Note: the PDK is modified. The flow below ran on IHP SG13G2 with a modified .lib file, in which the cells' delays, pin capacitances and power were randomly rescaled. The results are therefore not those of the original IHP SG13G2. The other PDK files (.lef, .gds, wire RC) are unchanged.

<file path="src/rtl/vedic_seq_divider.sv">
// rtl/vedic_seq_divider.sv - iterative restoring divider, one quotient bit per cycle
//
// Divides a 2W-bit dividend by a W-bit divisor behind valid/ready handshakes.
// Optional macro: VEDIC_DIV_SIGNED_EN (two's complement operands, adds a FIX state).
//
// Ports:
//   clk        in   1    rising-edge clock
//   rst_n      in   1    asynchronous active-low reset
//   in_valid   in   1    dividend/divisor valid
//   in_ready   out  1    divider can accept an operation
//   dividend   in   2W   dividend
//   divisor    in   W    divisor
//   out_valid  out  1    result valid, held until out_ready
//   out_ready  in   1    consumer accepts result
//   quotient   out  2W   quotient
//   remainder  out  W    remainder
//   div_zero   out  1    divisor was zero (qualified by out_valid)
module vedic_seq_divider #(
    parameter int W = 4
) (
    input  logic             clk,
    input  logic             rst_n,
    input  logic             in_valid,
    output logic             in_ready,
    input  logic [2*W-1:0]   dividend,
    input  logic [W-1:0]     divisor,
    output logic             out_valid,
    input  logic             out_ready,
    output logic [2*W-1:0]   quotient,
    output logic [W-1:0]     remainder,
    output logic             div_zero
);

    localparam int DW = 2 * W;
    localparam int CW = $clog2(DW);

`ifdef VEDIC_DIV_SIGNED_EN
    typedef enum logic [1:0] {IDLE = 2'd0, CALC = 2'd1, DONE = 2'd2, FIX = 2'd3} state_t;
`else
    typedef enum logic [1:0] {IDLE = 2'd0, CALC = 2'd1, DONE = 2'd2} state_t;
`endif

    state_t          state;
    // work holds the not-yet-consumed dividend bits in its upper end while
    // quotient bits shift in from the bottom; after 2W steps it is the quotient.
    logic [DW-1:0]   work;
    logic [W:0]      rem;
    logic [W-1:0]    dvs_r;
    logic [CW-1:0]   count;

    logic [W:0]      rem_sh;
    logic [W:0]      rem_sub;
    logic [W:0]      rem_nxt;
    logic [DW-1:0]   work_nxt;
    logic            take;
    logic [DW-1:0]   dvd_mag;
    logic [W-1:0]    dvs_mag;

`ifdef VEDIC_DIV_SIGNED_EN
    logic            neg_q;
    logic            neg_r;
    logic [W-1:0]    rem_w;

    assign rem_w = W'(rem);

    // Magnitudes are formed at accept; -2^(2W-1) maps to 2^(2W-1), which
    // still fits the unsigned 2W-bit datapath, so the overflow case wraps naturally.
    always_comb begin
        dvd_mag = dividend[DW-1] ? (~dividend + 1'b1) : dividend;
        dvs_mag = divisor[W-1]   ? (~divisor + 1'b1)  : divisor;
    end
`else
    always_comb begin
        dvd_mag = dividend;
        dvs_mag = divisor;
    end
`endif

    // One restoring step: the shifted partial remainder needs W+1 bits since
    // it can reach 2*divisor-1 before the trial subtraction.
    always_comb begin
        rem_sh   = (rem << 1) | (W+1)'(work[DW-1]);
        take     = (rem_sh >= {1'b0, dvs_r});
        rem_sub  = rem_sh - {1'b0, dvs_r};
        rem_nxt  = take ? rem_sub : rem_sh;
        work_nxt = {work[DW-2:0], take};
    end

    always_ff @(posedge clk or negedge rst_n) begin
        if (!rst_n) begin
            state     <= IDLE;
            in_ready  <= 1'b1;
            out_valid <= 1'b0;
            quotient  <= '0;
            remainder <= '0;
            div_zero  <= 1'b0;
            work      <= '0;
            rem       <= '0;
            dvs_r     <= '0;
            count     <= '0;
`ifdef VEDIC_DIV_SIGNED_EN
            neg_q     <= 1'b0;
            neg_r     <= 1'b0;
`endif
        end else begin
            case (state)
                IDLE: begin
                    if (in_valid && in_ready) begin
                        in_ready <= 1'b0;
                        if (divisor == '0) begin
                            quotient  <= '1;
                            remainder <= dividend[W-1:0];
                            div_zero  <= 1'b1;
                            out_valid <= 1'b1;
                            state     <= DONE;
                        end else begin
                            work  <= dvd_mag;
                            dvs_r <= dvs_mag;
                            rem   <= '0;
                            count <= CW'(DW - 1);
`ifdef VEDIC_DIV_SIGNED_EN
                            neg_q <= dividend[DW-1] ^ divisor[W-1];
                            neg_r <= dividend[DW-1];
`endif
                            state <= CALC;
                        end
                    end
                end
                CALC: begin
                    work  <= work_nxt;
                    rem   <= rem_nxt;
                    count <= count - 1'b1;
                    if (count == '0) begin
`ifdef VEDIC_DIV_SIGNED_EN
                        state <= FIX;
`else
                        quotient  <= work_nxt;
                        remainder <= W'(rem_nxt);
                        div_zero  <= 1'b0;
                        out_valid <= 1'b1;
                        state     <= DONE;
`endif
                    end
                end
`ifdef VEDIC_DIV_SIGNED_EN
                FIX: begin
                    quotient  <= neg_q ? (~work + 1'b1) : work;
                    remainder <= neg_r ? (~rem_w + 1'b1) : rem_w;
                    div_zero  <= 1'b0;
                    out_valid <= 1'b1;
                    state     <= DONE;
                end
`endif
                DONE: begin
                    // Ready rises only after the output handshake, so no accept
                    // can share a cycle with it.
                    if (out_ready) begin
                        out_valid <= 1'b0;
                        in_ready  <= 1'b1;
                        state     <= IDLE;
                    end
                end
                default: begin
                    state <= IDLE;
                end
            endcase
        end
    end

endmodule

</file>
<file path="config.mk">
export PLATFORM = ihp-sg13g2
export DESIGN_NAME = vedic_seq_divider
export DESIGN_NICKNAME = d
export VERILOG_FILES = /design/src/rtl/vedic_seq_divider.sv
export SDC_FILE = /design/constraint.sdc
export NUM_CORES = 1
export LEC_CHECK = 0
export BUFFER_PORTS_ARGS = -buffer_cell sg13g2_buf_2
export CORE_UTILIZATION = 51
export CTS_BUF_LIST = sg13g2_buf_4 sg13g2_buf_8 sg13g2_buf_16
export CTS_CLUSTER_SIZE = 6
export DETAILED_ROUTE_END_ITERATION = 16
export GPL_TIMING_DRIVEN = 1
export HOLD_SLACK_MARGIN = 0.05
export LIB_FILES = /design/modified/sg13g2_stdcell_typ_1p20V_25C.lib
export PLACE_DENSITY = 0.75
export SYNTH_ARGS = -nofsm -noshare
export SYNTH_HDL_FRONTEND = slang
export SYNTH_SLANG_ARGS = --single-unit
</file>
<file path="constraint.sdc">
create_clock -name clk -period 1.1 [get_ports clk]
set_input_delay 0.165 -clock clk [delete_from_list [all_inputs] [get_ports clk]]
set_output_delay 0.165 -clock clk [all_outputs]
set_load 0.01 [all_outputs]
</file>
<file path="ihp-sg13g2_excerpts/config.mk">
# From ihp-sg13g2/config.mk (excerpt)
# The design's config.mk overrides what is set with ?=.
export DONT_USE_CELLS += \
sg13g2_lgcp_1 \
sg13g2_sighold \
sg13g2_slgcp_1 \
sg13g2_dfrbp_2
export CORE_MARGIN ?= 17.5
export PLACE_DENSITY ?= 0.65
export MIN_ROUTING_LAYER    ?= Metal2
export MAX_ROUTING_LAYER    ?= Metal5
</file>
<file path="ihp-sg13g2_excerpts/tech.lef">
# From ihp-sg13g2/lef/sg13g2_tech.lef (excerpt)
LAYER Metal1
  TYPE ROUTING ;
  DIRECTION HORIZONTAL ;
  PITCH 0.42 ;
  WIDTH 0.16 ;
END Metal1
LAYER Metal2
  TYPE ROUTING ;
  DIRECTION VERTICAL ;
  PITCH 0.48 ;
  WIDTH 0.20 ;
END Metal2
LAYER Metal3
  TYPE ROUTING ;
  DIRECTION HORIZONTAL ;
  PITCH 0.42 ;
  WIDTH 0.20 ;
END Metal3
LAYER Metal4
  TYPE ROUTING ;
  DIRECTION VERTICAL ;
  PITCH 0.48 ;
  WIDTH 0.20 ;
END Metal4
LAYER Metal5
  TYPE ROUTING ;
  DIRECTION HORIZONTAL ;
  PITCH 0.42 ;
  WIDTH 0.20 ;
END Metal5
# From ihp-sg13g2/lef/sg13g2_stdcell.lef (excerpt)
SITE CoreSite
  CLASS CORE ;
  SIZE 0.48 BY 3.78 ;
END CoreSite
</file>
<file path="ihp-sg13g2_excerpts/setRC.tcl">
# From ihp-sg13g2/setRC.tcl (excerpt)
# Resistance in kohm and capacitance in pF, per um of wire. Final timing uses extracted values instead.
set_layer_rc -layer Metal2 -resistance 2.53519E-03 -capacitance 1.69121E-04
set_layer_rc -layer Metal3 -resistance 1.54329E-03 -capacitance 1.82832E-04
set_layer_rc -layer Metal4 -resistance 6.31424E-04 -capacitance 1.66454E-04
set_layer_rc -layer Metal5 -resistance 6.84051E-04 -capacitance 8.57431E-05
set_wire_rc -signal -resistance 2.07259E-03 -capacitance 1.73072E-04
set_wire_rc -clock -resistance 2.48603E-03 -capacitance 1.44812E-04
</file>
<file path="ihp-sg13g2_excerpts/modified/cells.lib">
/* modified .lib: these are not the original PDK's values */
/* Excerpt of the modified library that the flow read. Cells: for some kinds of gate, the type with
   the most total area after synthesis (run 1). Some cells of the worst setup path after layout (run
   1) are included. Some of that path's arcs have their delay table, with only the index points near
   the path's slews and loads. Of an arc's conditions, only those that set its delay on the path are
   kept. Further tables are examples, with their first few index points only. Other cells,
   attributes and tables are omitted. */
/* /design/modified/sg13g2_stdcell_typ_1p20V_25C.lib (modified) */
library (sg13g2_stdcell_typ_1p20V_25C) {
  delay_model : table_lookup;
  capacitive_load_unit (1,pf);
  leakage_power_unit : "1pW";
  time_unit : "1ns";
  voltage_unit : "1V";
  nom_voltage : 1.2;
  power_lut_template (POWER_7x7ds1) {
    variable_1 : input_transition_time;
    variable_2 : total_output_net_capacitance;
  }
  lu_table_template (TIMING_DELAY_7x7ds1) {
    variable_1 : input_net_transition;
    variable_2 : total_output_net_capacitance;
  }
  power_lut_template (passive_POWER_7x1ds1) {
    variable_1 : input_transition_time;
  }
  cell (sg13g2_a21oi_1) {
    area : 9.072;
    cell_leakage_power : 233.533;
    pin (Y) {
      direction : "output";
      function : "!((A1*A2)+B1)";
    }
    pin (A1) {
      direction : "input";
      capacitance : 0.00304406;
    }
    pin (A2) {
      direction : "input";
      capacitance : 0.00307998;
    }
    pin (B1) {
      direction : "input";
      capacitance : 0.00290707;
    }
  }
  cell (sg13g2_a221oi_1) {
    area : 14.5152;
    pin (Y) {
      direction : "output";
      function : "!((A1*A2)+(B1*B2)+C1)";
      timing () {
        related_pin : "B1";
        timing_sense : negative_unate;
        timing_type : combinational;
        when : "(A1 * !A2 * B2 * !C1)";
        cell_rise (TIMING_DELAY_7x7ds1) {
          index_1 ("0.0186, 0.0966");
          index_2 ("0.001, 0.0234");
          values ( \
            "0.106888, 0.33178", \
            "0.136758, 0.365064" \
          );
        }
      }
    }
    pin (A1) {
      direction : "input";
      capacitance : 0.00299622;
    }
    pin (A2) {
      direction : "input";
      capacitance : 0.00303249;
    }
    pin (B1) {
      direction : "input";
      capacitance : 0.00295378;
    }
    pin (B2) {
      direction : "input";
      capacitance : 0.0030508;
    }
    pin (C1) {
      direction : "input";
      capacitance : 0.00288446;
    }
  }
  cell (sg13g2_and2_1) {
    area : 9.072;
    cell_leakage_power : 211.919;
    pin (X) {
      direction : "output";
      function : "(A*B)";
      timing () {
        related_pin : "A";
        timing_sense : positive_unate;
        timing_type : combinational;
        cell_rise (TIMING_DELAY_7x7ds1) {
          index_1 ("0.0186, 0.0966");
          index_2 ("0.001, 0.0234");
          values ( \
            "0.0503861, 0.102662", \
            "0.0748503, 0.127866" \
          );
        }
      }
    }
    pin (A) {
      direction : "input";
      capacitance : 0.0031782;
    }
    pin (B) {
      direction : "input";
      capacitance : 0.00317015;
    }
  }
  cell (sg13g2_buf_1) {
    area : 7.2576;
    pin (X) {
      direction : "output";
      function : "A";
      timing () {
        related_pin : "A";
        timing_sense : positive_unate;
        timing_type : combinational;
        cell_rise (TIMING_DELAY_7x7ds1) {
          index_1 ("0.0186, 0.0966, 0.174");
          index_2 ("0.001, 0.0234, 0.039");
          values ( \
            "0.052683, 0.122234, 0.168424", \
            "0.0879528, 0.158182, 0.204448", \
            "0.110015, 0.181026, 0.227204" \
          );
        }
      }
    }
    pin (A) {
      direction : "input";
      capacitance : 0.00262553;
    }
  }
  cell (sg13g2_buf_4) {
    area : 14.5152;
    cell_leakage_power : 593.743;
    pin (X) {
      direction : "output";
      function : "A";
    }
    pin (A) {
      direction : "input";
      capacitance : 0.00429449;
    }
  }
  cell (sg13g2_dfrbpq_1) {
    area : 48.9888;
    cell_leakage_power : 1056.77;
    pin (Q) {
      direction : "output";
      function : "IQ";
      timing () {
        related_pin : "CLK";
        timing_sense : non_unate;
        timing_type : rising_edge;
        cell_fall (TIMING_DELAY_7x7ds1) {
          index_1 ("0.0186, 0.0966, 0.174");
          index_2 ("0.001, 0.0234");
          values ( \
            "0.135771, 0.184024", \
            "0.168867, 0.217231", \
            "0.191116, 0.239454" \
          );
        }
      }
    }
    pin (CLK) {
      direction : "input";
      capacitance : 0.00326822;
      internal_power () {
        rise_power (passive_POWER_7x1ds1) {
          index_1 ("0.0186, 0.0966");
          values ( \
            "0.0123724, 0.0119398" \
          );
        }
      }
    }
    pin (D) {
      direction : "input";
      capacitance : 0.00167515;
    }
    pin (RESET_B) {
      direction : "input";
      capacitance : 0.00600226;
    }
    ff (IQ,IQN) {
      clear : "RESET_B'";
      clocked_on : "CLK";
      next_state : "D";
    }
  }
  cell (sg13g2_inv_1) {
    area : 5.4432;
    cell_leakage_power : 75.6038;
    pin (Y) {
      direction : "output";
      function : "!(A)";
      timing () {
        related_pin : "A";
        timing_sense : negative_unate;
        timing_type : combinational;
        cell_rise (TIMING_DELAY_7x7ds1) {
          index_1 ("0.0186, 0.0966, 0.174");
          index_2 ("0.001, 0.0234");
          values ( \
            "0.0300245, 0.123949", \
            "0.0581568, 0.185973", \
            "0.0722106, 0.235104" \
          );
        }
      }
    }
    pin (A) {
      direction : "input";
      capacitance : 0.00407178;
    }
  }
  cell (sg13g2_mux2_1) {
    area : 18.144;
    cell_leakage_power : 317.777;
    pin (X) {
      direction : "output";
      function : "(!S*A0)+(S*A1)";
      timing () {
        related_pin : "A0";
        timing_sense : positive_unate;
        timing_type : combinational;
        cell_rise (TIMING_DELAY_7x7ds1) {
          index_1 ("0.0186, 0.0966");
          index_2 ("0.001, 0.0234");
          values ( \
            "0.0653205, 0.123709", \
            "0.0946831, 0.153347" \
          );
        }
      }
      internal_power () {
        related_pin : "S";
        rise_power (POWER_7x7ds1) {
          index_1 ("0.0186, 0.0966");
          index_2 ("0.001, 0.0234");
          values ( \
            "0.00971214, 0.0101194", \
            "0.00961441, 0.010001" \
          );
        }
      }
    }
    pin (A0) {
      direction : "input";
      capacitance : 0.00291958;
    }
    pin (A1) {
      direction : "input";
      capacitance : 0.00302884;
    }
    pin (S) {
      direction : "input";
      capacitance : 0.00530283;
    }
  }
  cell (sg13g2_nand2_1) {
    area : 7.2576;
    cell_leakage_power : 177.115;
    pin (Y) {
      direction : "output";
      function : "!(A*B)";
    }
    pin (A) {
      direction : "input";
      capacitance : 0.00288593;
    }
    pin (B) {
      direction : "input";
      capacitance : 0.00297812;
    }
  }
  cell (sg13g2_nand2b_2) {
    area : 14.5152;
    pin (Y) {
      direction : "output";
      function : "!(!A_N*B)";
      timing () {
        related_pin : "A_N";
        timing_sense : positive_unate;
        timing_type : combinational;
        cell_fall (TIMING_DELAY_7x7ds1) {
          index_1 ("0.0186, 0.0966");
          index_2 ("0.001, 0.0468");
          values ( \
            "0.102741, 0.229644", \
            "0.149312, 0.27649" \
          );
        }
      }
    }
    pin (A_N) {
      direction : "input";
      capacitance : 0.00219968;
    }
    pin (B) {
      direction : "input";
      capacitance : 0.00561566;
    }
  }
  cell (sg13g2_nor3_1) {
    area : 9.072;
    cell_leakage_power : 135.019;
    pin (Y) {
      direction : "output";
      function : "!(A+B+C)";
      timing () {
        related_pin : "C";
        timing_sense : negative_unate;
        timing_type : combinational;
        cell_fall (TIMING_DELAY_7x7ds1) {
          index_1 ("0.174, 0.3294, 0.6408");
          index_2 ("0.001, 0.0234");
          values ( \
            "0.0496425, 0.127643", \
            "0.0624146, 0.170067", \
            "0.0781235, 0.231706" \
          );
        }
      }
    }
    pin (A) {
      direction : "input";
      capacitance : 0.00334219;
    }
    pin (B) {
      direction : "input";
      capacitance : 0.00335471;
    }
    pin (C) {
      direction : "input";
      capacitance : 0.00321762;
    }
  }
  cell (sg13g2_o21ai_1) {
    area : 9.072;
    cell_leakage_power : 205.157;
    pin (Y) {
      direction : "output";
      function : "!((A1+A2)*B1)";
      timing () {
        related_pin : "A2";
        timing_sense : negative_unate;
        timing_type : combinational;
        cell_fall (TIMING_DELAY_7x7ds1) {
          index_1 ("0.0186, 0.0966, 0.174");
          index_2 ("0.001, 0.0234");
          values ( \
            "0.0322444, 0.109612", \
            "0.0513038, 0.138368", \
            "0.0617225, 0.162075" \
          );
        }
      }
      internal_power () {
        related_pin : "B1";
        rise_power (POWER_7x7ds1) {
          index_1 ("0.0186, 0.0966, 0.174");
          index_2 ("0.001, 0.0234, 0.039");
          values ( \
            "0.00238207, 0.00310443, 0.00309371", \
            "0.00216635, 0.00277245, 0.00282726", \
            "0.00237491, 0.00256898, 0.00276077" \
          );
        }
      }
    }
    pin (A1) {
      direction : "input";
      capacitance : 0.00401214;
    }
    pin (A2) {
      direction : "input";
      capacitance : 0.00397531;
    }
    pin (B1) {
      direction : "input";
      capacitance : 0.00381946;
    }
  }
  cell (sg13g2_or4_1) {
    area : 14.5152;
    cell_leakage_power : 266.834;
    pin (X) {
      direction : "output";
      function : "(A+B+C+D)";
      timing () {
        related_pin : "A";
        timing_sense : positive_unate;
        timing_type : combinational;
        cell_rise (TIMING_DELAY_7x7ds1) {
          index_1 ("0.0186, 0.0966");
          index_2 ("0.001, 0.0234");
          values ( \
            "0.052689, 0.107009", \
            "0.0862914, 0.140492" \
          );
        }
      }
    }
    pin (A) {
      direction : "input";
      capacitance : 0.00251021;
    }
    pin (B) {
      direction : "input";
      capacitance : 0.00242224;
    }
    pin (C) {
      direction : "input";
      capacitance : 0.00239046;
    }
    pin (D) {
      direction : "input";
      capacitance : 0.00231082;
    }
  }
  cell (sg13g2_xnor2_1) {
    area : 14.5152;
    cell_leakage_power : 368.11;
    pin (Y) {
      direction : "output";
      function : "!(A^B)";
    }
    pin (A) {
      direction : "input";
      capacitance : 0.00545314;
    }
    pin (B) {
      direction : "input";
      capacitance : 0.00493566;
    }
  }
  cell (sg13g2_xor2_1) {
    area : 14.5152;
    pin (X) {
      direction : "output";
      function : "(A^B)";
      timing () {
        related_pin : "B";
        timing_sense : positive_unate;
        timing_type : combinational;
        when : "!A";
        cell_rise (TIMING_DELAY_7x7ds1) {
          index_1 ("0.0186, 0.0966");
          index_2 ("0.001, 0.0234");
          values ( \
            "0.107797, 0.29282", \
            "0.152893, 0.341044" \
          );
        }
      }
    }
    pin (A) {
      direction : "input";
      capacitance : 0.00557291;
    }
    pin (B) {
      direction : "input";
      capacitance : 0.00498154;
    }
  }
}
</file>
(results with the modified .lib)
After elaboration in Yosys (flattened, before gate mapping)
Index checks and enable logic that the tools add are counted.
- input bits: 16
- bits in registers: 36
- word-level logic and storage cells: 68
- output and inout bits: 15
- multiplexer cells: 33
- bitwise gates (word level): 2
- add/subtract/negate cells: 2
- reductions and logical operators: 13
- magnitude comparators: 1
- equal/unequal tests: 7
- operator list (cell ; number):
    $mux W8 ; 5
    $pmux W8 S2 ; 2
    $mux W4 ; 6
    $pmux W4 S2 ; 2
    $reduce_and A3 Y1 ; 4
    $ne A2 B2 Y1 const B ; 5
    $mux W2 ; 4
    $mux W1 ; 7
    $mux W3 ; 2
    $pmux W2 S3 ; 1
    $pmux W3 S2 ; 1
    $ge A5 B4 Y1 ; 1
    $or A5 B1 Y5 ; 1
    $reduce_and A5 Y1 ; 1
    $logic_not A4 Y1 ; 1
    $pmux W1 S2 ; 2
    $reduce_and A4 Y1 ; 1
    $reduce_bool A2 Y1 ; 2
    $sub A4 B4 Y4 ; 1
    $logic_not A3 Y1 ; 1
    $pmux W1 S3 ; 1
    $reduce_bool A3 Y1 ; 1
    $sub A3 B1 Y3 const B ; 1
    $eq A2 B1 Y1 const B ; 1
    4 further kinds ; 4

Logic depth before layout (Yosys ltp)
Gate-level depths: netlist (run 1).
- depth in word-level cells: 5
- mapped depth: 8
- gate-level depth less buffers: 6

Worst setup path after synthesis (run 1)
No wires, ideal clock.
- path kind: register -> register
- from: reg work[7]
- to: reg remainder[2]
- required time: 0.985 ns
- buffers on the path: 0
- setup time: 0.115 ns
- arrival: 0.990 ns
- stages on the path, launching flop included: 7
- setup slack: -0.006 ns
- period minus slack after synthesis: 1.106 ns
- path through: dfrbpq_1 nand2b_2 a221oi_1 or3_1 a21oi_2 xnor2_1 a22oi_1
- cells in the longest elaborated chain, start to end: 5
- elaborated cells between the ends (all ways): 6
- those cells by class: 1 x add/sub; 1 x order compare; 3 x mux; 1 x bitwise
- ends and longest elaborated chain (what ; line ; RTL):
    start: declaration ; 46 ; logic [DW-1:0] work;
    start signal: assignment ; 117 ; work <= dvd_mag;
    start signal: assignment ; 130 ; work <= work_nxt;
    $or A5 B1 Y5 * ; 82 ; rem_sh = (rem << 1) | (W+1)'(work[DW-1]);
    $sub A4 B4 Y4 or $ge A5 B4 Y1 (tied branches) ; 84, 83 ;
    $mux W4 * ; 85 ; rem_nxt = take ? rem_sub : rem_sh;
    $mux W4 * ; 133 ; if (count == '0) begin
    $pmux W4 S2 * ; 106 ; case (state)
    end signal: assignment ; 112 ; remainder <= dividend[W-1:0];
    end signal: assignment ; 138 ; remainder <= W'(rem_nxt);
    end: declaration ; 30 ; output logic [W-1:0] remainder,
Every way passes the cells marked *; elsewhere a longest branch is shown, timed or not. The select of a mux whose other input is x is not followed.
A chain may end at the register's enable or synchronous reset.

Worst setup path in the final report (run 1)
- from: reg work[7]
- to: reg rem[0]
- cells in the longest elaborated chain, start to end: 4
- elaborated cells between the ends (all ways): 5
- those cells by class: 1 x add/sub; 1 x order compare; 2 x mux; 1 x bitwise
- ends and longest elaborated chain (what ; line ; RTL):
    $or A5 B1 Y5 * ; 82 ;
    $sub A4 B4 Y4 or $ge A5 B4 Y1 (tied branches) ; 84, 83 ;
    $mux W4 * ; 85 ;
    $pmux W4 S2 * ; 106 ;
    end signal: assignment ; 131 ; rem <= rem_nxt;
    end: declaration ; 47 ; logic [W:0] rem;
Every way passes the cells marked *; elsewhere a longest branch is shown, timed or not.

Cells and area after synthesis (run 1), for the excerpt's cell types
- instances and area (cell ; number ; area of all instances (µm²)):
    dfrbpq_1 ; 36 ; 1763.6
    mux2_1 ; 13 ; 235.9
    o21ai_1 ; 18 ; 163.3
    a21oi_1 ; 14 ; 127.0
    nand2_1 ; 15 ; 108.9
    inv_1 ; 19 ; 103.4
    nor3_1 ; 11 ; 99.8
    xnor2_1 ; 4 ; 58.1
    and2_1 ; 6 ; 54.4
    buf_4 ; 3 ; 43.5
    or4_1 ; 2 ; 29.0
    a221oi_1 ; 1 ; 14.5
    buf_1 ; 2 ; 14.5
    nand2b_2 ; 1 ; 14.5
    xor2_1 ; 1 ; 14.5
    other types (16) ; 44 ; 458.9
    total ; 190 ; 3303.8

Slew, load and delay along the final worst setup path (run 1)
Loads are pin plus wire capacitance. Wire resistance can move a delay away from a plain table lookup.
- path kind: register -> register
- launch clock arrival: 0.2436 ns
- arc by arc (cell ; arc ; transitions ; input wire delay (ns) ; slew at the input (ns) ; fanout ; load capacitance (pF) ; cell delay (ns) ; arrival at the output (ns)):
    dfrbpq_1 ; CLK -> Q ; rise -> fall ; 0.0000 ; 0.0456 ; 2 ; 0.0064 ; 0.1589 ; 0.4024
    nand2b_2 ; A_N -> Y ; fall -> fall ; 0.0000 ; 0.0255 ; 3 ; 0.0133 ; 0.1409 ; 0.5434
    a221oi_1 ; B1 -> Y ; fall -> rise ; 0.0001 ; 0.0655 ; 3 ; 0.0126 ; 0.2420 ; 0.7855
    nor3_1 ; C -> Y ; rise -> fall ; 0.0002 ; 0.2427 ; 2 ; 0.0083 ; 0.0849 ; 0.8706
    o21ai_1 ; A2 -> Y ; fall -> rise ; 0.0000 ; 0.0598 ; 2 ; 0.0107 ; 0.1180 ; 0.9887
    buf_1 ; A -> X ; rise -> rise ; 0.0001 ; 0.1142 ; 1 ; 0.0061 ; 0.1090 ; 1.0978
    xor2_1 ; B -> X ; rise -> rise ; 0.0000 ; 0.0393 ; 1 ; 0.0096 ; 0.1913 ; 1.2892
    o21ai_1 ; A2 -> Y ; rise -> fall ; 0.0001 ; 0.1556 ; 1 ; 0.0034 ; 0.0697 ; 1.3591
- arrival: 1.3591 ns
- required time: 1.2416 ns
- setup slack: -0.1175 ns

(results with the modified .lib)
==> summary.md, run 1 <==
| Metric | Value |
|---|---|
| Non-filler cells, final | 268 |
| Drt total wl | 6.49 mm |
| TritonRoute pass-1 iters | 4 |
| Layout cell share with drive strength beyond 1 | between 20% and 30% |
| CTS tree | done |
| Gpl congestion | 0.495 |
| Die W | ~120 microns |
| Rel. slew slack | 90.3% |
| Clock tree buffer depth | 2 |
| Post-synthesis xor/xnor area fraction | 2.20% |
| Setup Viol. Count Final | 8 |
| Largest net degree at the start of global routing | 9 |
| TritonCTS Buffers | 9 |
| Failing checks | negative setup slack |
| DR vias/cell | 6.04 |
| Pins over their fanout limit | 0 |
| DIE HEIGHT | 115 microns |
| Top Ports | 31 |
| Final antenna diode count | 0 |
| DRC | 0 |
| Hold Path Class | input port to asynchronous set/reset pin |
| Total die area | around 13000 sq um |
| PwrDens | roughly 1600 nW/um^2 |
| Leak | roughly 0.28 uW |
| Setup crit start | work[7] |
| Status | finished with violations |
| Crit path kind | flip-flop to flip-flop |
| Final setup margin | -0.117 ns |
| Synth Flop Type | dfrbpq_1 |
| Synthesized area | ~3300 sq um |
| Port Buffer Count | 30 |
| Vias in the first global route | between 1.5k and 2k |
| Worst Tran Pin Value | between 0.2 and 0.25 ns |
| Fin. max-slew vios | 0 |
| Synth Area per Inst | 17.4 sq um |
| Worst Setup Start Kind | flip-flop |
| Initial Util | 54.5% |
| Post-synth net total | 206 |
| Crit-path max FO | 3 |
| R2R Path Start | work[7] |
| Yosys warns | 1 |
| Min cycle time layout | 1.22 ns |
| Fin nets | 282 |
| Placeable Area | 6060 sq um |
| CP endpoint kind | flip-flop |
| Complex-gate fraction of the synthesized area | 14.2% |
| Pre-CTS setup slack | -0.0696 ns |
| Via count | 1619 |
| Max_cap viols | 0 |
| Commonest non-fill, non-tap cell in the layout | buf_2 |
| Worst-path clk slew | 0.05 ns |
| Final Core Density | 67.7% |
| Yosys reg bits | 36 |
| All-layer global routing usage | approximately 7% |
| Seq/Total Area, Yosys | 53.4% |
| Avg WL per Cell | 24.2 microns |
| F_max | 821 MHz |
| Unrepaired setup endpoints after global routing | yes |
| Period utilisation layout | 111% |
| Clk_skew | 0.00652 ns |
| HPWL after detailed placement | ~5.0 mm |
| Iter 0 DRT Violations | 93 |
| H-tree depth | 3 |
| N_taps | 0 |
| Root buf cell | buf_4 |
| Placed Cells | 245 |
| CTS sink cnt | 36 |
| First-pass GRT wire length | 10.3 mm |
| Arrival time of the worst setup path | 1.36 ns |
| Rows | 20 |
| Initial antenna violation count | 0 |
| Main combinational cell family by area after synthesis | simple AND/OR/NAND/NOR gates |
| Cells after synthesis | 190 |
| Final Hold Viols | 0 |
| Worst VDD drop | 0.0101 V |
| Clk Latency, worst-skew pair | 0.25 ns |
| Post-synthesis simple-gate area fraction | between 10% and 20% |
| Area Growth Syn to Fin | 24.1% |
| Global route total overflow | 0 |
| Synth unique cells | 31 |
| Mux share of post-synthesis cell area | 7.74% |
| Antenna-violating nets left | 0 |
| Worst EP required | about 1.2 ns |
| Most frequent cells in the layout | buf_2 (41), dfrbpq_1 (36), buf_1 (26) |
-- metrics by stage --
| step | TNS (ns) | hold WS, ns | area, sq um | power (uW) |
|---|---|---|---|---|
| after CTS | -0.317 | 0.0565 | 4000 | 6300 |
| final | -0.331 | 0.0870 | 4100 | 6430 |
| after detailed placement | -0.404 | 0.259 | 3780 | 5400 |
| after global placement | 0 | 0.258 | 3780 | 5310 |
| after global routing | -1.13 | 0.0646 | 4100 | 6750 |
| after floorplan | 0 | 0.235 | 3300 | 4560 |
-- flip-flops by register name, summed over array words and instances, names as in the netlist --
signal     flops
work           8
out_valid      1
count          3
state          2
quotient       8
dvs_r          4
rem            4
in_ready       1
div_zero       1
remainder      4
-- logic make-up after synthesis --
| family | count (synthesis) |
|---|---|
| compound gates | 46 |
| mux | 14 |
| xor+xnor | 5 |
| buf+inv | 26 |
| simple gates | 63 |
| flops | 36 |
-- cell usage after synthesis (all sizes together), types with 5 or more instances --
library cell  number  share of area [%]
mux2              14                7.7
nor2               7                1.5
a21o               5                2.0
nand2             15                3.3
inv               19                3.1
a21oi             17                5.2
and2               6                1.6
nand2b             7                2.1
nor3              11                3.0
buf                7                2.3
dfrbpq            36                 53
nor2b              6                1.6
a22oi              5                1.6
o21ai             18                4.9
-- metal layers --
metal   up-vias  share of wire (%)  routed length (microns)  GRT usage [%]
Metal1      834                  -                        -              -
Metal2      726                 54                     3520           18.3
Metal3       59                 41                     2680           10.3
Metal4        0                4.3                      280              0
Metal5        -                  0                        0              0
-- final timing paths --
check	end	slack, ns	depth (start not counted)
max reg2reg	rem[0]	-0.12	7
max	rem[0]	-0.12	7
min	work[4]	0.09	1
max in group asynchronous	quotient[0]	0.61	3
min in group clk	dvs_r[3]	0.10	2
min reg2reg	work[1]	0.27	2
-- area by class of cell --
type,count,area (sq um)
sequential,36,1760
timing repair buffer,72,653
inverter,19,103
fill,294,1960
clock inverter,4,21.8
multi-input combinational,128,1430
clock buffer,9,131
-- timing repair --
| item | CTS | global route |
|---|---|---|
| hold buffers | 0 | 1 |
| endpoints found under the hold margin | 0 | 1 |
| endpoints found under the setup margin | 8 | 13 |
| pin swaps | 10 | 4 |
| resized for setup | 3 | 12 |
| setup buffers | 5 | 4 |
| gates cloned | 0 | 0 |
-- power by group --
group | internal (uW) | switching [uW]
clock network | 496 | 342
registers | 2860 | 257
logic | 1390 | 1080
total | 4750 | 1680
-- worst max-delay path, cell delays in order (launching register included) --
cell and delay [ns]:
dfrbpq_1 0.16, nand2b_2 0.14, a221oi_1 0.24, nor3_1 0.08, o21ai_1 0.12, buf_1 0.11, xor2_1 0.19, o21ai_1 0.07
Power figures use the tool's default switching activity.
==> inputs of run 2 (changes only) <==
SKIP_LAST_GASP = 1   (was not set)
(results with the modified .lib)
==> summary.md, run 2 (same netlist as run 1, synthesis figures left out) <==
| Metric | Value |
|---|---|
| Total die area | roughly 13000 sq um |
| Failing checks | negative setup slack |
| Crit path buf inv count | 1 |
| Slowest CP cell | a221oi_1 |
| Setup Viol. Count Final | 8 |
| Area Growth Syn to Fin | 23.6% |
| Fill cells | 300 |
| Arrival time of the worst setup path | around 1.3 ns |
| Hold Path Class | input port to asynchronous set/reset pin |
| Clock tree buffer depth | 2 |
| DRC | 0 |
| Clk_skew | 0.00721 ns |
| CP top delay family | compound AO/OA/AOI/OAI gates |
| Pins over their fanout limit | 0 |
| Drt total wl | 6.48 mm |
| Port Buffer Count | 30 |
| Crit-path most repeated cell | o21ai_1 |
| Routed wl Metal4 | 280 microns |
| Final antenna diode count | 0 |
| DIE HEIGHT | 115 microns |
| Fin nets | 282 |
| Max_cap viols | 0 |
| Final Hold Viols | 0 |
| N_taps | 0 |
| Setup crit start | work[7] |
| Metal2 wire length | about 3.5 mm |
| Worst Tran Pin Value | 0.245 ns |
| Crit path kind | flip-flop to flip-flop |
| WHS | roughly 0.086 ns |
| Worst Setup Start Kind | flip-flop |
| Largest regs | quotient (8), work (8) |
| Worst-path clk slew | 0.05 ns |
| Worst path max stage delay | 0.24 ns |
| Initial Util | 54.5% |
| Area of the multi-input gates | 1410 sq um |
| Global route total overflow | 0 |
| CP endpoint kind | flip-flop |
| Vias in the first global route | 1653 |
| First-pass GRT wire length | 10.3 mm |
| Pre-CTS setup slack | -0.0696 ns |
| Die W | about 120 microns |
| Unrepaired setup endpoints after global routing | yes |
| Crit-path max FO | 3 |
| Worst EP required | 1.24 ns |
| Final setup margin | -0.0943 ns |
| CTS tree | done |
| Layout cell share with drive strength beyond 1 | between 20% and 30% |
| Worst VDD drop | around 0.011 V |
| Placeable Area | ~6100 sq um |
| Highest routed metal layer | Metal4 |
| Min cycle time layout | approximately 1.2 ns |
| All-layer global routing usage | 6.90% |
| R2R Path Start | work[7] |
| Iter 0 DRT Violations | between 60 and 70 |
| Metal3 routed wirelength | 2.68 mm |
| Setup TNS | -0.317 ns |
| Fin. max-slew vios | 0 |
| Rel. slew slack | 90.2% |
| DR vias/cell | ~6 |
| Crit-path cells | nand2b_2, a221oi_1, nor3_1, o21ai_1, buf_1, xor2_1, o21ai_1 |
| Commonest non-fill, non-tap cell in the layout | buf_2 |
| F_max | approximately 840 MHz |
| Leak | 0.275 uW |
| Antenna-violating nets left | 0 |
| Gpl congestion | slightly below 0.5 |
| Root buf cell | buf_4 |
| Register area | 1760 sq um |
| H-tree depth | 3 |
| PwrDens | between 1500 and 2000 nW/um^2 |
| HPWL after detailed placement | 4.98 mm |
| Rows | 20 |
| Avg WL per Cell | 24.2 microns |
| Initial antenna violation count | 0 |
| Status | finished with violations |
| Clk Latency, worst-skew pair | 0.25 ns |
| Most frequent cells in the layout | buf_2 (40), dfrbpq_1 (36), buf_1 (27) |
| TritonRoute pass-1 iters | 4 |
| CTS sink cnt | 36 |
| Period utilisation layout | 109% |
| Largest net degree at the start of global routing | 9 |
| Top Ports | 31 |
| TritonCTS Buffers | 9 |
| Via count | between 1.5k and 2k |
run 2: cell count changes in the layout (fill, tap and decap cells not counted):
cell      delta
nor2b_2      -1
buf_2        -1
nor2b_1      +1
nand2b_2     -1
nand2b_1     +1
buf_1        +1
nor3_2       -1
nor3_1       +1
run 2: metal layers:
| layer | vias to the layer above | global-route usage (%) |
|---|---|---|
| Metal1 | 834 | - |
| Metal2 | 727 | 18.3 |
| Metal3 | 53 | 10.3 |
| Metal4 | 0 | 0 |
| Metal5 | - | 0 |
run 2: final cells by class:
type | count | area share [%]
sequential | 36 | 43.2
multi-input combinational | 128 | 34.6
timing repair buffer | 72 | 16.0
clock buffer | 9 | 3.20
inverter | 19 | 2.53
clock inverter | 4 | 0.533
run 2: repair_timing:
action / in CTS / in global routing
setup buffers: 5 / 4
resized for setup: 3 / 8
hold buffers: 0 / 1
endpoints found under the hold margin: 0 / 1
endpoints found under the setup margin: 8 / 13
pin swaps: 9 / 4
gates cloned: 0 / 0
run 2: per-stage QoR:
step	cells	power, uW	utilization, %	area [sq um]
after floorplan	190	4560	-	3300
after global placement	245	5310	62.5	3780
after detailed placement	245	5400	62.5	3780
after CTS	263	6300	65.9	4000
after global routing	268	6720	67.4	4080
final	268	6390	67.4	4080
run 2: path summary, 6_finish.rpt:
path                                    end  slack (ns)  cells past startpoint
worst min-delay path                work[4]        0.09                      1
worst max register to register       rem[0]       -0.09                      7
worst min register to register      work[1]        0.27                      2
min in group clk                   dvs_r[3]        0.10                      2
worst max-delay path                 rem[0]       -0.09                      7
max in group asynchronous       quotient[0]        0.61                      3
run 2: where the power goes:
part	switching [uW]	total (uW)	internal (uW)
Combinational	1070	2440	1370
Sequential	255	3110	2860
Clock	345	842	496
Total	1670	6390	4720
==> inputs of run 3 (changes only) <==
GPL_TIMING_DRIVEN = 0   (was 1)
(results with the modified .lib)
==> summary.md, run 3 (same netlist as run 1, synthesis figures left out) <==
| Metric | Value |
|---|---|
| Global route total overflow | 0 |
| Gpl congestion | 0.489 |
| Crit path kind | flip-flop to flip-flop |
| F_max | 834 MHz |
| HPWL after detailed placement | approximately 4.4 mm |
| Crit-path most repeated cell | o21ai_1 |
| Clk_skew | 0.00385 ns |
| Worst EP required | 1.25 ns |
| Die W | 115 microns |
| PwrDens | 1550 nW/um^2 |
| Crit-path max FO | 4 |
| Setup crit start | work[7] |
| Rel. slew slack | 88.7% |
| DRC | 0 |
| Layout cell share with drive strength beyond 1 | around 28% |
| Endpoint of the worst-slack reg-to-reg timing path | rem[0] |
| Top Ports | 31 |
| CP top delay family | compound AO/OA/AOI/OAI gates |
| Initial Util | a little over half |
| GR Util Metal2 | approximately 16% |
| Worst path max stage delay | between 0.2 and 0.25 ns |
| Min cycle time layout | 1.20 ns |
| Status | finished with violations |
| Period utilisation layout | 109% |
| Fin nets | 281 |
| DIE HEIGHT | approximately 120 microns |
| Initial antenna violation count | 0 |
| CTS sink cnt | 36 |
| Worst VDD drop | 0.0178 V |
| Clk Latency, worst-skew pair | 0.25 ns |
| Drt total wl | approximately 6 mm |
| Rows | 20 |
| H-tree depth | 3 |
| Worst-path clk slew | 0.05 ns |
| Unrepaired setup endpoints after global routing | yes |
| Placeable Area | 6060 sq um |
| CTS Hold Bufs | 0 |
| GRT Metal4 Usage | 0% |
| Area Growth Syn to Fin | 25.0% |
| All-layer global routing usage | 6.39% |
| Avg WL per Cell | 22.5 microns |
| Fin. max-slew vios | 0 |
| Pins over their fanout limit | 0 |
| CTS tree | done |
| Hold Path Class | input port to flip-flop |
| TritonRoute pass-1 iters | 4 |
| Setup Viol. Count Final | 8 |
| N_taps | 0 |
| Total die area | 13300 sq um |
| DR vias/cell | ~5.8 |
| Slowest CP cell | a221oi_1 |
| Largest net degree at the start of global routing | 9 |
| Worst r2r path cells | 7 |
| Most frequent cells in the layout | buf_2 (35), dfrbpq_1 (32), buf_1 (28) |
| Clock tree buffer depth | 2 |
| Via count | 1551 |
| Number of cells on the critical path | 7 |
| Crit path buf inv count | 1 |
| Vias in the first global route | 1598 |
| Final setup margin | -0.0996 ns |
| Min-delay src | out_ready |
| Non-filler cells, final | between 200 and 300 |
| TritonCTS Buffers | 9 |
| Worst setup endpoint | rem[0] |
| R2R Path Start | work[7] |
| Final Hold Viols | 0 |
| Antenna-violating nets left | 0 |
| Flop2flop setup slack | -0.1 ns |
| CP endpoint kind | flip-flop |
| Iter 0 DRT Violations | 49 |
| Placed Cells | 232 |
| Failing checks | negative setup slack |
| Metal3 Resource Use GR | 10.5% |
| Crit-path cells | nand2b_2, a221oi_1, buf_2, nor3_2, o21ai_1, xor2_1, o21ai_1 |
| Root buf cell | buf_4 |
| First-pass GRT wire length | 9.53 mm |
| Leak | roughly 0.28 uW |
| Max_cap viols | 0 |
| Worst Setup Start Kind | flip-flop |
| Commonest non-fill, non-tap cell in the layout | buf_2 |
| Arrival time of the worst setup path | 1.35 ns |
| Port Buffer Count | 30 |
| Largest regs | quotient (8), work (8) |
| Final Core Density | roughly two thirds |
| Worst Tran Pin Value | around 0.28 ns |
| Most used routing layer | Metal2 |
| Final antenna diode count | 0 |
| WHS | 0.0555 ns |
## run 3: cell types whose count changed in the layout (fill, tap and decap cells not counted), moves of 2 or more
cell	previous run	this run
buf_2	40	35
dfrbpq_1	36	32
dfrbpq_2	0	4
buf_4	11	13
buf_8	2	4
nor3_1	9	7
nor3_2	2	4
## run 3: how the worst min path moves through the flow
| stage | endpoint | cells after the start | slack (ns) |
|---|---|---|---|
| after floorplan | state[1] | 1 | 0.23 |
| after global placement | work[1] | 2 | 0.26 |
| after detailed placement | remainder[3] | 2 | 0.26 |
| after CTS | state[1] | 2 | 0.05 |
| after global routing | state[1] | 2 | 0.05 |
| final | state[1] | 2 | 0.06 |
## run 3: routing by layer
layer,routed length (microns),up-vias
Metal4,147,0
Metal1,-,830
Metal5,0,-
Metal3,2700,23
Metal2,3170,698
## run 3: worst register-to-register path: stages, from the launching register on
cell	delay [ns]
dfrbpq_2	0.17
nand2b_2	0.15
a221oi_1	0.21
buf_2	0.15
nor3_2	0.03
o21ai_1	0.12
xor2_1	0.20
o21ai_1	0.06
## run 3: what timing repair did
action                                  CTS  global route
pin swaps                                13            10
resized for setup                        21            13
endpoints found under the setup margin   23            23
setup buffers                             9            15
## run 3: report_power, final
part           internal (uW)  total, uW  switching, uW
Clock                    496        842            345
Combinational           1410       2400            987
Sequential              2870       3170            306
Total                   4770       6410           1640
## run 3: final cells by class
| cell class | instances | area [sq um] |
|---|---|---|
| repair buffers | 65 | 590 |
| fillers | 280 | 1930 |
| multi-input cells | 128 | 1430 |
| clock buffers | 9 | 131 |
| clock inverters | 4 | 21.8 |
| plain buffers | 6 | 83.5 |
| inverters | 19 | 103 |
| flip-flops and latches | 36 | 1770 |
## run 3: per-stage QoR
step           total power (uW)  worst slack, ns  instance area, sq um  setup TNS (ns)
6_report                   6410          -0.0996                  4130          -0.600
3_5_place_dp               5210           -0.363                  3660           -4.62
5_1_grt                    6710           -0.175                  4130           -1.33
2_1_floorplan              4560          0.00875                  3300               0
3_3_place_gp               5110           -0.195                  3580           -2.51
4_1_cts                    6220           -0.109                  3960          -0.643
